[src/rtl/reg_to_axis_frame_pkg.sv]
// Shared definitions for the register-bank to AXI-stream frame adapter.
package reg_to_axis_frame_pkg;

   localparam logic [1:0] MODE_CONT   = 2'd0;
   localparam logic [1:0] MODE_CHANGE = 2'd1;
   localparam logic [1:0] MODE_TRIG   = 2'd2;
   localparam logic [1:0] MODE_OFF    = 2'd3;

   localparam logic [0:0] ST_IDLE = 1'b0;
   localparam logic [0:0] ST_SEND = 1'b1;

   function automatic int unsigned clog2(input int unsigned v);
      int unsigned r;
      r = 0;
      while ((64'd1 << r) < 64'(v)) r++;
      return r;
   endfunction

   // Channel-index width; a single channel still needs a 1-bit tuser.
   function automatic int unsigned ch_bits(input int unsigned n);
      return (n <= 1) ? 1 : clog2(n);
   endfunction

endpackage

[src/rtl/reg_to_axis_launch.sv]
// Frame launch decision: mode decode, change detect, trigger pending and overrun.
module reg_to_axis_launch
   import reg_to_axis_frame_pkg::*;
#(
   parameter int unsigned DATA_W = 64
)(
   input  logic              aclk,
   input  logic              reset,
   input  logic [DATA_W-1:0] data_in_i,
   input  logic [1:0]        mode_i,
   input  logic              trigger_i,
   input  logic              idle_i,
   output logic              launch_c,
   output logic              overrun_o
);

   logic [DATA_W-1:0] last_sent_q, last_sent_d;
   logic              first_q, first_d;
   logic              pend_q, pend_d;
   logic              overrun_q, overrun_d;
   logic              launch;

   always_ff @(posedge aclk) begin
      if (reset) begin
         last_sent_q <= '0;
         first_q     <= 1'b1;
         pend_q      <= 1'b0;
         overrun_q   <= 1'b0;
      end else begin
         last_sent_q <= last_sent_d;
         first_q     <= first_d;
         pend_q      <= pend_d;
         overrun_q   <= overrun_d;
      end
   end

   always_comb begin
      last_sent_d = last_sent_q;
      first_d     = first_q;
      pend_d      = pend_q;
      overrun_d   = overrun_q;
      launch      = 1'b0;
      if (idle_i) begin
         case (mode_i)
            MODE_CONT:   launch = 1'b1;
            MODE_CHANGE: launch = (data_in_i != last_sent_q) || first_q;
            MODE_TRIG:   launch = trigger_i || pend_q;
            default:     launch = 1'b0;
         endcase
      end
      // Triggers that cannot launch now are queued once; a second one is lost.
      if (launch) begin
         last_sent_d = data_in_i;
         first_d     = 1'b0;
         pend_d      = 1'b0;
      end else if (trigger_i && !idle_i && (mode_i == MODE_TRIG)) begin
         if (pend_q) overrun_d = 1'b1;
         else        pend_d    = 1'b1;
      end
   end

   assign launch_c  = launch;
   assign overrun_o = overrun_q;

endmodule

[src/rtl/reg_to_axis_frame.sv]
// Snapshots NUM_CH register channels and serialises them as one AXI-stream frame.
module reg_to_axis_frame
   import reg_to_axis_frame_pkg::*;
#(
   parameter  int unsigned DIN_WIDTH = 16,
   parameter  int unsigned NUM_CH    = 4,
   localparam int unsigned CH_BITS   = ch_bits(NUM_CH)
)(
   input  logic                        aclk,
   input  logic                        reset,
   input  logic [NUM_CH*DIN_WIDTH-1:0] data_in,
   input  logic [1:0]                  mode,
   input  logic                        trigger,
   output logic [DIN_WIDTH-1:0]        m_axis_tdata,
   output logic [CH_BITS-1:0]          m_axis_tuser,
   output logic                        m_axis_tlast,
   output logic                        m_axis_tvalid,
   input  logic                        m_axis_tready,
   output logic [15:0]                 frame_count,
   output logic                        overrun
);

   localparam int unsigned        BUS_W   = NUM_CH * DIN_WIDTH;
   localparam logic [CH_BITS-1:0] LAST_CH = CH_BITS'(NUM_CH - 1);

   logic [0:0]           state_q, state_d;
   logic [CH_BITS-1:0]   ch_q, ch_d, ch_nxt;
   logic [BUS_W-1:0]     snap_q, snap_d;
   logic [DIN_WIDTH-1:0] tdata_q, tdata_d;
   logic [CH_BITS-1:0]   tuser_q, tuser_d;
   logic                 tlast_q, tlast_d;
   logic                 tvalid_q, tvalid_d;
   logic [15:0]          fcnt_q, fcnt_d;
   logic                 launch_c;

   reg_to_axis_launch #(.DATA_W(BUS_W)) u_launch (
      .aclk      (aclk),
      .reset     (reset),
      .data_in_i (data_in),
      .mode_i    (mode),
      .trigger_i (trigger),
      .idle_i    (state_q == ST_IDLE),
      .launch_c  (launch_c),
      .overrun_o (overrun)
   );

   always_ff @(posedge aclk) begin
      if (reset) begin
         state_q  <= ST_IDLE;
         ch_q     <= '0;
         snap_q   <= '0;
         tdata_q  <= '0;
         tuser_q  <= '0;
         tlast_q  <= 1'b0;
         tvalid_q <= 1'b0;
         fcnt_q   <= '0;
      end else begin
         state_q  <= state_d;
         ch_q     <= ch_d;
         snap_q   <= snap_d;
         tdata_q  <= tdata_d;
         tuser_q  <= tuser_d;
         tlast_q  <= tlast_d;
         tvalid_q <= tvalid_d;
         fcnt_q   <= fcnt_d;
      end
   end

   assign ch_nxt = ch_q + CH_BITS'(1);

   always_comb begin
      state_d  = state_q;
      ch_d     = ch_q;
      snap_d   = snap_q;
      tdata_d  = tdata_q;
      tuser_d  = tuser_q;
      tlast_d  = tlast_q;
      tvalid_d = tvalid_q;
      fcnt_d   = fcnt_q;
      case (state_q)
         ST_IDLE: begin
            if (launch_c) begin
               snap_d   = data_in;
               ch_d     = '0;
               tdata_d  = data_in[DIN_WIDTH-1:0];
               tuser_d  = '0;
               tlast_d  = (NUM_CH == 1);
               tvalid_d = 1'b1;
               state_d  = ST_SEND;
            end
         end
         default: begin
            // Beat registers only move on acceptance, keeping the AXI hold rule.
            if (m_axis_tready) begin
               if (ch_q == LAST_CH) begin
                  tvalid_d = 1'b0;
                  fcnt_d   = fcnt_q + 16'd1;
                  state_d  = ST_IDLE;
               end else begin
                  ch_d    = ch_nxt;
                  tdata_d = DIN_WIDTH'(snap_q >> (int'(ch_nxt) * DIN_WIDTH));
                  tuser_d = ch_nxt;
                  tlast_d = (ch_nxt == LAST_CH);
               end
            end
         end
      endcase
   end

   assign m_axis_tdata  = tdata_q;
   assign m_axis_tuser  = tuser_q;
   assign m_axis_tlast  = tlast_q;
   assign m_axis_tvalid = tvalid_q;
   assign frame_count   = fcnt_q;

endmodule

[config.mk]
export PLATFORM = ihp-sg13g2
export DESIGN_NAME = reg_to_axis_frame
export DESIGN_NICKNAME = d
export VERILOG_FILES = /design/src/rtl/reg_to_axis_frame_pkg.sv /design/src/rtl/reg_to_axis_launch.sv /design/src/rtl/reg_to_axis_frame.sv
export SDC_FILE = /design/constraint.sdc
export NUM_CORES = 1
export LEC_CHECK = 0
export BUFFER_PORTS_ARGS = -buffer_cell sg13g2_buf_2
export CAP_MARGIN = 25
export CORE_ASPECT_RATIO = 0.75
export CORE_MARGIN = 35
export CORE_UTILIZATION = 30
export DETAILED_ROUTE_END_ITERATION = 12
export PLACE_DENSITY = 0.45
export SYNTH_ARGS = -nofsm -noshare
export SYNTH_HDL_FRONTEND = slang
export SYNTH_HIERARCHICAL = 1
export SYNTH_SLANG_ARGS = --single-unit
[constraint.sdc]
create_clock -name aclk -period 2.7 [get_ports aclk]
set_clock_uncertainty 0.1 [all_clocks]
set_input_delay 0.54 -clock aclk [delete_from_list [all_inputs] [get_ports aclk]]
set_output_delay 0.54 -clock aclk [all_outputs]
set_load 0.05 [all_outputs]
# Yosys cells after proc, flatten, opt, wreduce, memory -nomap -nowiden
# Cells that the tools add are included.
# Widths: inputs -> output; s select.
[totals] input_bits=70 output_inout_bits=37 wordCells=58 reg_bits=168
[op_classes] muxes=22 bitwise_logic=2 n_shift=1 addsub=2 eq_ne=8 reduce_logical=12
[op_table] op="$mux 16" n=4
[op_table] op="$ne 64x64->1" n=1
[op_table] op="$shr 64x6->16" n=1
[op_table] op="$add 16x1->16 const B" n=1
[op_table] op="$mux 1" n=13
[op_table] op="$reduce_and 3->1" n=4
[op_table] op="$mux 2" n=4
[op_table] op="$eq 2x2->1 const B" n=3
[op_table] op="$ne 2x2->1 const B" n=2
[op_table] op="$pmux 1 s3" n=1
[op_table] op="$add 2x1->2 const B" n=1
[op_table] op="$eq 2x1->1 const B" n=1
[op_table] op="$logic_and 1x1->1" n=2
[op_table] op="$logic_not 2->1" n=1
[op_table] op="$logic_or 1x1->1" n=2
[op_table] op="$ne 2x1->1 const B" n=1
[op_table] op="$not 1->1" n=2
[op_table] op="$reduce_and 2->1" n=1
[op_table] op="$reduce_bool 2->1" n=1
[op_table] op="$reduce_or 2->1" n=1

# Depth between registers and ports, before layout
# Gate-level depths: netlist of run 1.
[logic_depth] word_depth=6 mapped_depth=16 mapped_depth_nobuf=10

# Hierarchy
# The synthesis of run 1 kept the hierarchy.
[modules_own_cells] mod="reg_to_axis_launch" seq_area_each_um2=3282.2 n_inst=1 area_each_um2=9760.7 cells_per_inst=737
[modules_own_cells] mod="reg_to_axis_frame" seq_area_each_um2=4947.9 n_inst=1 area_each_um2=9017.5 cells_per_inst=499

# Least setup slack after synthesis of run 1
# OpenSTA, ideal clock, no wires.
[synth_timing] path_type="input port to flip-flop" from="in data_in[0]" to="reg tdata_q[5] (netlist: m_axis_tdata[5])" setup_ns=0.123 path_stages=13 n_path_buf=3 required_time_ns=2.477 t_arrival_ns=1.985 path_slack_ns=0.492 cell_sequence="xor2_1 > nor4_2 > nand4_1 > nor4_2 > buf_8 > nand3_1 > and2_1 > nor2b_2 > a21o_1 > buf_2 > buf_8 > o21ai_1 > a21oi_1"
[synth_via] elab_chain_len=6
[synth_lines] item="start: declaration" line="reg_to_axis_frame.sv:11" text="input logic [NUM_CH*DIN_WIDTH-1:0] data_in,"
[synth_lines] item="$ne 64x64->1" line="reg_to_axis_launch.sv:46" text="MODE_CHANGE: launch = (data_in_i != last_sent_q) || first_q;"
[synth_lines] item="$logic_or 1x1->1" line="reg_to_axis_launch.sv:46"
[synth_lines] item="$pmux 1 s3" line="reg_to_axis_launch.sv:44" text="case (mode_i)"
[synth_lines] item="$mux 1" line="reg_to_axis_launch.sv:43" text="if (idle_i) begin"
[synth_lines] item="net launch_c" line="reg_to_axis_frame.sv:34" text="logic launch_c;"
[synth_lines] item="$reduce_bool 2->1 (no source line)"
[synth_lines] item="$reduce_and 3->1 (no source line)"
[synth_lines] item="end signal: assignment" line="reg_to_axis_frame.sv:61" text="tdata_q <= tdata_d;"
[synth_lines] item="end: declaration" line="reg_to_axis_frame.sv:29" text="logic [DIN_WIDTH-1:0] tdata_q, tdata_d;"
# The timed path passes the listed nets, and every way through them passes these cells.
# A chain may end at the register's enable or synchronous reset.

# Final worst setup path of run 1
[layout_timing] from="in data_in[41]" to="reg snap_q[62]"
[layout_via] elab_chain_len=5
[layout_lines] item="$ne 64x64->1" line="reg_to_axis_launch.sv:46"
[layout_lines] item="$logic_or 1x1->1" line="reg_to_axis_launch.sv:46"
[layout_lines] item="$pmux 1 s3" line="reg_to_axis_launch.sv:44"
[layout_lines] item="$mux 1" line="reg_to_axis_launch.sv:43"
[layout_lines] item="net launch_c" line="reg_to_axis_frame.sv:34"
[layout_lines] item="$reduce_and 2->1 (no source line)"
[layout_lines] item="end signal: assignment" line="reg_to_axis_frame.sv:60" text="snap_q <= snap_d;"
[layout_lines] item="end: declaration" line="reg_to_axis_frame.sv:28" text="logic [BUS_W-1:0] snap_q, snap_d;"
# The timed path passes the listed nets, and every way through them passes these cells.

==> impl_metrics.yaml, run 1 <==
pwr:
  p_sw_frac: 0.199
  switchingPower_mw: 1.65
  totalPowerFinal_mw: 8.29
  vdd_ir_drop_max_mv: 23.0
  p_int_mw: 6.64
  power_per_cell_area_mw_per_mm2: 353
  p_leak_nw: 2470
  power_frac_comb: 0.106
  p_seq_frac: 0.451
  clkPwrFrac: 0.443
logic_synthesis:
  ys_seq_area_frac: 0.438
  synth_area_per_cell_um2: 15.2
  ys_ff_latch: 168
  synth_largest_area_cell: "dfrbpq_1"
  yosysWarnings: 4
  synth_cells: 1236
  synthTopCellsByCount: "dfrbpq_1 (168), nand2_1 (152), a21oi_1 (107), nor2b_1 (107), o21ai_1 (90)"
  netlist_top_cells_area: "dfrbpq_1 (44%), nand2_1 (5.9%), a21oi_1 (5.2%)"
  synth_ff_type: "dfrbpq_1"
  synth_top_area_share: 0.438
  synth_most_common_cell: "dfrbpq_1"
  synth_area_mm2: 0.0188
  yosysUniqueCellTypes: 35
global_routing:
  groute.usage.overall: 0.0715
  grt_pass1_vias: 10500
  antenna_found_initial: 0
  grt_pass1_wl_um: 81600
  gr-total-overflow: 0
  grt_start_max_net_pins: 17
critical_path:
  startpoint: "data_in[41]"
  start_kind: "primary input"
  worstReg2RegStart: "u_launch/last_sent_q[28]$_SDFFE_PP0P_"
  endpoint_kind: "flop"
  r2r_cells: 13
  crit_type: "in2reg"
  path_max_fanout: 8
  crit_required_ps: 2770
  crit_arrival_ps: 2380
sta:
  drv_fanout: 1
  fmax_ghz: 0.433
  finalCritPeriodShare: 0.856
  final_max_slew_viol_count: 0
  setup_tns_ps: 0
  hold_viol_final: 0
  setup_viol: 0
  min_period_ps: 2310
  worst-slew-pin-transition_ps: 423
  slew_headroom: 0.831
  rsz0062_at_grt: "false"
  layout_setup_ws_ps: 388
die:
  core-area_mm2: 0.0611
  core.rowCount: 56
  io_pins: 107
  nWellTaps: 0
  initial_utilization: 0.308
  die_h_um: 287
  die_area_mm2: 0.103
  dieWidth_um: 359
placed_design:
  dp_hpwl_um: 45900
  dp_slack_ps: 113
  gp_congestion: 0.500
  io_buffers: 106
worst_hold_path:
  hold_path_class: "reg2reg"
  hold_depth: 2
  hp-start: "u_launch/overrun_o$_SDFFE_PP0P_"
layout:
  num_antenna_cells: 0
  fill_cells: 3925
  syn2layout_area_growth_pct: 25.1
  drive_gt1_frac: 0.128
  nets: 1700
clock_network:
  clockBufferDepth: 3
  cts_setup_buffers: 0
  clkLatencyLatePin_ps: 300
  path_clk_slew_ps: 20
  cts-resized-gates: 0
  cts_root_buf: "buf_16"
  cts_made_buffers: 49
  htreeDepth: 5
  cts_tree: "built"
  hold_buffers: 0
  clock-sinks: 168
route:
  drc: 0
  vias: 9893
  wirelength_um: 56600
  drtPass1Iterations: 5
  antenna_left: 0
  first_iter_violations: 411
  viasPerCell: 6.05
  wire_per_inst_um: 34.6
run_status:
  outcome: "finished with violations"
  violations: "max-fanout violations"
job:
  max_cap_viol_count: 0
-- state kept, by name (all words and copies together), names as in the netlist, 2 cells and up --
signal / flops
snap_q: 64
frame_count: 16
m_axis_tuser: 2
u_launch/last_sent_q: 64
m_axis_tdata: 16
-- worst paths after layout --
| check | slack (ps) | end |
|---|---|---|
| worst max-delay path | 390 | snap_q[62]$_SDFFE_PP0P_ |
| worst min register to register | 190 | u_launch/overrun_o$_SDFFE_PP0P_ |
| worst max register to register | 560 | snap_q[62]$_SDFFE_PP0P_ |
| worst min-delay path | 190 | u_launch/overrun_o$_SDFFE_PP0P_ |
-- critical path, cell delays in order --
cell and delay (ps):
buf_2 100, nor2b_1 100, nor4_1 160, nand4_1 240
buf_1 140, nor4_2 150, nand3_1 190, and2_1 170
nor2b_2 120, buf_4 130, buf_4 110, buf_1 100
nand2_1 60, a21oi_1 60
-- per-stage QoR --
step	area, µm²	hold WS (ps)	cells	utilization
2_1_floorplan	20000	177	1402	-
3_3_place_gp	21200	181	1579	0.348
3_5_place_dp	21200	179	1579	0.348
4_1_cts	23500	186	1636	0.385
5_1_grt	23500	200	1636	0.385
6_report	23500	188	1636	0.385
-- cell type report --
class	count	area (µm²)	share of cell area
Clock buffer	49	2220	0.0946
Clock inverter	8	43.5	0.00185
Inverter	82	452	0.0192
Multi-Input combinational cell	871	8730	0.372
Sequential cell	168	8230	0.350
Tie cell	168	1220	0.0519
Timing Repair Buffer	290	2600	0.111
-- cell families (layout without fill, tap and decap cells) --
logic type | count (synthesis) | count (layout) | synth area share
flops | 168 | 168 | 0.438
buf+inv | 195 | 429 | 0.0960
xor+xnor | 40 | 40 | 0.0309
compound gates | 274 | 274 | 0.141
simple gates | 541 | 541 | 0.260
other cells | 2 | 168 | 0.000773
mux | 16 | 16 | 0.0325
-- power groups by stage --
stage                     clock (mW)  sequential (mW)  combinational, mW
after floorplan                    0             3.77              0.511
after global placement             0             3.77              0.876
after detailed placement           0             3.77              0.877
after CTS                       3.71             3.75              0.881
after global routing            3.82             3.76              0.967
final                           3.67             3.74              0.878
-- cell usage in the layout (no fill, tap or decap), drive strengths merged, types with 3 or more instances in the layout --
cell type  count
buf          339
dfrbpq       168
tiehi        168
nand2        154
a21oi        110
nor2b        108
o21ai         90
inv           90
nand4         74
nand3         70
a22oi         69
nor3          66
xor2          33
nor2          25
nor4          21
mux4          16
xnor2          7
or3            6
and4           6
and2           5
a221oi         3
-- per-layer routing --
metal | vias to the layer above | wire [µm] | global-route usage
Metal5 | - | 108 | 0.000498
Metal4 | 2 | 1120 | 0.00107
Metal3 | 156 | 28500 | 0.132
Metal2 | 4617 | 26900 | 0.154
Metal1 | 5118 | - | -
(Power assumes the default switching activity.)
==> run 2, diff against run 1 <==
--- a/config.mk
+++ b/config.mk
@@ -11,7 +11,8 @@
 export CORE_MARGIN = 35
 export CORE_UTILIZATION = 30
 export DETAILED_ROUTE_END_ITERATION = 12
-export PLACE_DENSITY = 0.45
+export MAX_ROUTING_LAYER = Metal4
+export PLACE_DENSITY = 0.52
 export SYNTH_ARGS = -nofsm -noshare
 export SYNTH_HDL_FRONTEND = slang
 export SYNTH_HIERARCHICAL = 1
==> run 2 against run 1 <==
Compared with the run above: the flow still finishes with violations (max-fanout violations); cell count down 0.12%; sequential power about the same; global-route usage up 2.5 points; worst hold slack worse by 6.1 ps.
==> impl_metrics.yaml, run 2 (synthesis results as in run 1) <==
critical_path:
  r2r-end: "snap_q[31]$_SDFFE_PP0P_"
  crit_required_ps: 2760
  r2r_cells: 12
  startpoint: "data_in[28]"
  crit_arrival_ps: 2440
  path_max_fanout: 8
  critPathSlowestCell: "nand4_1"
  endpoint_kind: "flop"
  worstReg2RegStart: "u_launch/last_sent_q[28]$_SDFFE_PP0P_"
  crit_top_cell: "buf_1"
  start_kind: "primary input"
  crit_chain: "buf_2, xor2_1, nor4_1, nand4_1, nor4_2, nand3_1, and2_1, nor2b_2, buf_1, buf_8, buf_1, nand2_1, a21oi_1"
  crit_type: "in2reg"
  max_stage_delay_ps: 250
  regToRegSetupSlack_ps: 480
pwr:
  vdd_ir_drop_max_mv: 7.19
  clkPwrFrac: 0.441
  p_seq_frac: 0.452
  p_leak_nw: 2480
  power_per_cell_area_mw_per_mm2: 354
  p_sw_frac: 0.199
  p_int_mw: 6.64
  totalPowerFinal_mw: 8.29
  power_frac_comb: 0.107
  switchingPower_mw: 1.65
placed_design:
  gp_congestion: 0.630
  io_buffers: 106
  dp_slack_ps: 60.8
  dp_hpwl_um: 45000
  dp_cells: 1577
route:
  wire_per_inst_um: 33.9
  wirelength_um: 55400
  vias: 10100
  antenna_left: 0
  drc: 0
  first_iter_violations: 565
  drtPass1Iterations: 5
  viasPerCell: 6.21
die:
  initial_utilization: 0.308
  io_pins: 107
  dieWidth_um: 359
  die_h_um: 287
  nWellTaps: 0
  core.rowCount: 56
  core-area_mm2: 0.0611
  die_area_mm2: 0.103
clock_network:
  path_clk_slew_ps: 20
  clkLatencyLatePin_ps: 290
  clock-sinks: 168
  cts_root_buf: "buf_16"
  clockBufferDepth: 3
  cts_made_buffers: 49
  htreeDepth: 5
  hold_buffers: 0
  cts_setup_buffers: 0
  cts_tree: "built"
  cts-resized-gates: 0
worst_hold_path:
  hold_path_class: "reg2reg"
  worstHoldEndpoint: "u_launch/overrun_o$_SDFFE_PP0P_"
  hold_depth: 2
  hp-start: "u_launch/overrun_o$_SDFFE_PP0P_"
sta:
  rsz0062_at_grt: "false"
  hold_slack_ps: 182
  worst-slew-pin-transition_ps: 354
  hold_viol_final: 0
  layout_setup_ws_ps: 320
  finalCritPeriodShare: 0.882
  min_period_ps: 2380
  fmax_ghz: 0.420
  slew_headroom: 0.859
  drv_fanout: 1
  setup_viol: 0
  setup_tns_ps: 0
  final_max_slew_viol_count: 0
layout:
  layoutNonFillerInstCount: 1634
  nets: 1698
  num_antenna_cells: 0
  largestRegisters: "snap_q x64, u_launch/last_sent_q x64"
  syn2layout_area_growth_pct: 24.7
  layout_common_cells: "dfrbpq_1 (168), tiehi (168), nand2_1 (152)"
  drive_gt1_frac: 0.124
global_routing:
  busiest_layer: "Metal2"
  globalRoutemetal3Util: 0.126
  gr-total-overflow: 0
  antenna_found_initial: 0
  grt_pass1_vias: 10500
  grt_pass1_wl_um: 80400
  grt_start_max_net_pins: 17
  use_metal2: 0.154
  use_metal4: 0.000452
  groute.usage.overall: 0.0961
run_status:
  violations: "max-fanout violations"
  outcome: "finished with violations"
job:
  max_cap_viol_count: 0
==> run 2: changes by cell type in the layout (fill, tap and decap cells not counted) <==
cell and change:
buf_1 +6, buf_2 +2, buf_4 -10
==> run 2: cell type report <==
class                           instances  area, µm²
Inverter                               82        452
Tie cell                              168       1220
Sequential cell                       168       8230
Clock inverter                          8       43.5
Clock buffer                           49       2220
Multi-Input combinational cell        871       8730
Timing Repair Buffer                  288       2510
Fill cell                            3865      37700
==> run 2: stage by stage <==
stage / utilization / instance area (µm²)
2_1_floorplan: - / 20000
3_3_place_gp: 0.346 / 21100
3_5_place_dp: 0.346 / 21100
4_1_cts: 0.383 / 23400
5_1_grt: 0.383 / 23400
6_report: 0.383 / 23400
==> run 2: power by group through the flow <==
stage               clock network [mW]  registers, mW  logic, mW
finish                            3.66           3.75      0.884
global route                      3.80           3.76      0.969
CTS                               3.68           3.75      0.879
detailed placement                   0           3.77      0.874
global placement                     0           3.77      0.871
floorplan                            0           3.77      0.511
==> run 2: worst max-delay path by stage <==
stage / end / slack [ps] / cells after the start
after floorplan: m_axis_tdata[5]$_SDFFE_PP0P_ / 490 / 13
after global placement: snap_q[31]$_SDFFE_PP0P_ / 120 / 13
after detailed placement: snap_q[31]$_SDFFE_PP0P_ / 60 / 13
after CTS: snap_q[63]$_SDFFE_PP0P_ / 370 / 13
after global routing: snap_q[63]$_SDFFE_PP0P_ / 250 / 13
final: snap_q[31]$_SDFFE_PP0P_ / 320 / 13
==> run 2: worst max-delay path: cells and delay by family <==
| family | cells | cell delay, ps |
|---|---|---|
| AOI/OAI and AO/OA | 1 | 70 |
| xor gates and xnor gates | 1 | 180 |
| buffers and inverters | 4 | 400 |
| and+or+nand+nor | 7 | 1240 |
==> run 2: layer usage <==
metal | part of all wire | routed length [µm] | vias to the layer above
Metal1 | - | - | 5101
Metal2 | 0.48 | 26600 | 4770
Metal3 | 0.50 | 27500 | 271
Metal4 | 0.023 | 1280 | 0
Metal5 | 0 | 0 | -
==> run 3, diff against run 2 <==
--- a/config.mk
+++ b/config.mk
@@ -12,8 +12,7 @@
 export CORE_UTILIZATION = 30
 export DETAILED_ROUTE_END_ITERATION = 12
 export MAX_ROUTING_LAYER = Metal4
-export PLACE_DENSITY = 0.52
+export PLACE_DENSITY = 0.55
 export SYNTH_ARGS = -nofsm -noshare
 export SYNTH_HDL_FRONTEND = slang
-export SYNTH_HIERARCHICAL = 1
 export SYNTH_SLANG_ARGS = --single-unit
==> run 3 against run 2 <==
Compared with the run above: the flow still finishes with violations (max-fanout violations); via count decreased by 51%; worst setup slack gained 340 ps; design area is 43% lower; register-to-register slack improved by 250 ps; routed wire length decreased by 50%; flip-flop and latch count decreased by 64; highest routed layer unchanged.
==> impl_metrics.yaml, run 3 <==
sta:
  setup_tns_ps: 0
  final_max_slew_viol_count: 0
  worst-slew-pin-transition_ps: 351
  rsz0062_at_grt: "false"
  layout_setup_ws_ps: 663
  setup_viol: 0
  fmax_ghz: 0.491
  hold_viol_final: 0
  min_period_ps: 2040
  drv_fanout: 1
  finalCritPeriodShare: 0.754
  slew_headroom: 0.860
logic_synthesis:
  synth_mux_area_frac: 0.0567
  synth_comb_area_leader: "simple AND/OR/NAND/NOR gates"
  synth_top_area_share: 0.474
  yosysWarnings: 1
  synth-simple-area-share: 0.244
  netlist_top_cells_area: "dfrbpq_1 (47%), nand2b_1 (7.3%), a21oi_1 (7.2%)"
  synth_ff_type: "dfrbpq_1"
  synth_largest_area_cell: "dfrbpq_1"
  synth_area_per_cell_um2: 16.2
  ys_seq_area_frac: 0.474
  synth_xor_area_frac: 0.0702
  synthTopCellsByCount: "dfrbpq_1 (104), nand2b_1 (86), a21oi_1 (85)"
  synth_area_mm2: 0.0108
  ys_ff_latch: 104
  synth_compound_area_frac: 0.112
  synth_cells: 665
  yosysUniqueCellTypes: 29
  synth_most_common_cell: "dfrbpq_1"
job:
  max_cap_viol_count: 0
route:
  first_iter_violations: 147
  metal4WireLength_um: 131
  drtPass1Iterations: 4
  wl_metal2_um: 14100
  wire_per_inst_um: 30.0
  viasPerCell: 5.39
  wirelength_um: 27500
  drc: 0
  dr_wl_metal3_um: 13300
  antenna_left: 0
  vias: 4951
clock_network:
  cts-resized-gates: 0
  clockBufferDepth: 2
  cts_made_buffers: 17
  clock-sinks: 104
  cts_setup_buffers: 0
  cts_tree: "built"
  hold_buffers: 0
  cts_root_buf: "buf_8"
  clkLatencyLatePin_ps: 300
  htreeDepth: 4
  path_clk_slew_ps: 30
layout:
  layout_commonest_cell: "buf_2"
  layout_common_cells: "buf_2 (108), dfrbpq_1 (104), tiehi (104)"
  seqCellArea_mm2: 0.00509
  num_antenna_cells: 0
  syn2layout_area_growth_pct: 24.3
  largest_reg_flops: 35
  multi_input_area_mm2: 0.00519
  fill_cells: 2233
  largestRegisters: "u_launch.last_sent_q x35, snap_q x29"
  drive_gt1_frac: 0.142
  nets: 982
  finish.utilization: 0.385
  largest-register: "u_launch.last_sent_q"
pwr:
  vdd_ir_drop_max_mv: 4.91
  p_seq_frac: 0.551
  clkPwrFrac: 0.334
  switchingPower_uw: 787
  p_int_mw: 3.30
  p_leak_nw: 1390
  power_frac_comb: 0.114
  power_per_cell_area_mw_per_mm2: 306
  totalPowerFinal_mw: 4.09
  p_sw_frac: 0.192
worst_hold_path:
  hp-start: "m_axis_tdata[8]$_SDFFE_PP0P_"
  hold_path_class: "reg2reg"
die:
  core.rowCount: 42
  die_h_um: 234
  die_area_mm2: 0.0675
  io_pins: 107
  initial_utilization: 0.310
  dieWidth_um: 289
  nWellTaps: 0
  core-area_mm2: 0.0347
critical_path:
  startpoint: "data_in[45]"
  crit_required_ps: 2770
  crit_type: "in2reg"
  max_stage_delay_ps: 230
  path_max_fanout: 8
  crit_chain: "buf_2, xor2_1, nor4_1, nand4_1, nor4_1, a221oi_1, buf_2, buf_8, buf_1, nand2b_1, a21oi_1"
  cp_top_family: "simple AND/OR/NAND/NOR gates"
  crit_buf_inv: 4
  worstReg2RegStart: "u_launch.last_sent_q[42]$_SDFFE_PP0P_"
  critPathSlowestCell: "nor4_1"
  start_kind: "primary input"
  endpoint_kind: "flop"
  crit_arrival_ps: 2110
placed_design:
  io_buffers: 106
  dp_slack_ps: 305
  gp_congestion: 0.624
  dp_hpwl_um: 23200
global_routing:
  groute.usage.overall: 0.0746
  grt_start_max_net_pins: 17
  grt_pass1_vias: 5407
  gr-total-overflow: 0
  antenna_found_initial: 0
  grt_pass1_wl_um: 40400
run_status:
  outcome: "finished with violations"
  violations: "max-fanout violations"
[run 3: cell types whose count changed after synthesis, sizes merged, moves of 13 or more]
cell / before / now
nand2b: 2 / 86
nand2: 154 / 73
buf: 113 / 45
inv: 82 / 16
dfrbpq: 168 / 104
nand3: 70 / 6
a22oi: 69 / 6
nand4: 74 / 12
nor3: 66 / 5
o21ai: 90 / 34
nor2b: 108 / 58
a21oi: 110 / 85
nor2: 25 / 38
xor2: 33 / 46
[run 3: path summary, 6_finish.rpt]
kind	end	slack, ps	cells past startpoint
hold / removal	m_axis_tdata[8]$_SDFFE_PP0P_	200	2
hold reg to reg	m_axis_tdata[8]$_SDFFE_PP0P_	200	2
setup / recovery	snap_q[6]$_SDFFE_PP0P_	660	11
setup reg to reg	snap_q[6]$_SDFFE_PP0P_	730	10
[run 3: worst min-delay path, delay by kind of cell (launching register included)]
kind	cells	cell delay, ps
AO/OA/AOI/OAI	1	50
flip-flops	1	180
AND/OR/NAND/NOR	1	40
[run 3: area by class of cell]
cell class / count / area share
clock inverters: 8 / 0.00326
tie cells: 104 / 0.0565
repair buffers: 170 / 0.108
flip-flops and latches: 104 / 0.381
clock buffers: 17 / 0.0561
multi-input cells: 499 / 0.388
inverters: 16 / 0.00652
[run 3: logic make-up (layout without fill, tap and decap cells)]
family,after synthesis,in the layout
AOI/OAI and AO/OA,129,129
xor gates and xnor gates,52,52
buffers and inverters,61,211
DFF,104,104
muxes,16,16
other,1,104
and+or+nand+nor,302,302
[run 3: metrics by stage]
step	cell area [µm²]	hold slack, ps	instances
2_1_floorplan	11500	173	768
3_3_place_gp	12600	185	893
3_5_place_dp	12600	190	893
4_1_cts	13400	199	918
5_1_grt	13400	212	918
6_report	13400	196	918
[run 3: power groups by stage]
stage | clock (mW) | sequential [mW] | combinational, mW
2_1_floorplan | 0 | 2.29 | 0.279
3_3_place_gp | 0 | 2.27 | 0.467
3_5_place_dp | 0 | 2.27 | 0.467
4_1_cts | 1.40 | 2.26 | 0.469
5_1_grt | 1.46 | 2.26 | 0.515
6_report | 1.37 | 2.25 | 0.467
[run 3: layer usage]
metal / GRT usage / share of wire
Metal2: 0.121 / 0.51
Metal5: - / 0
Metal4: 0 / 0.0048
Metal3: 0.0968 / 0.48
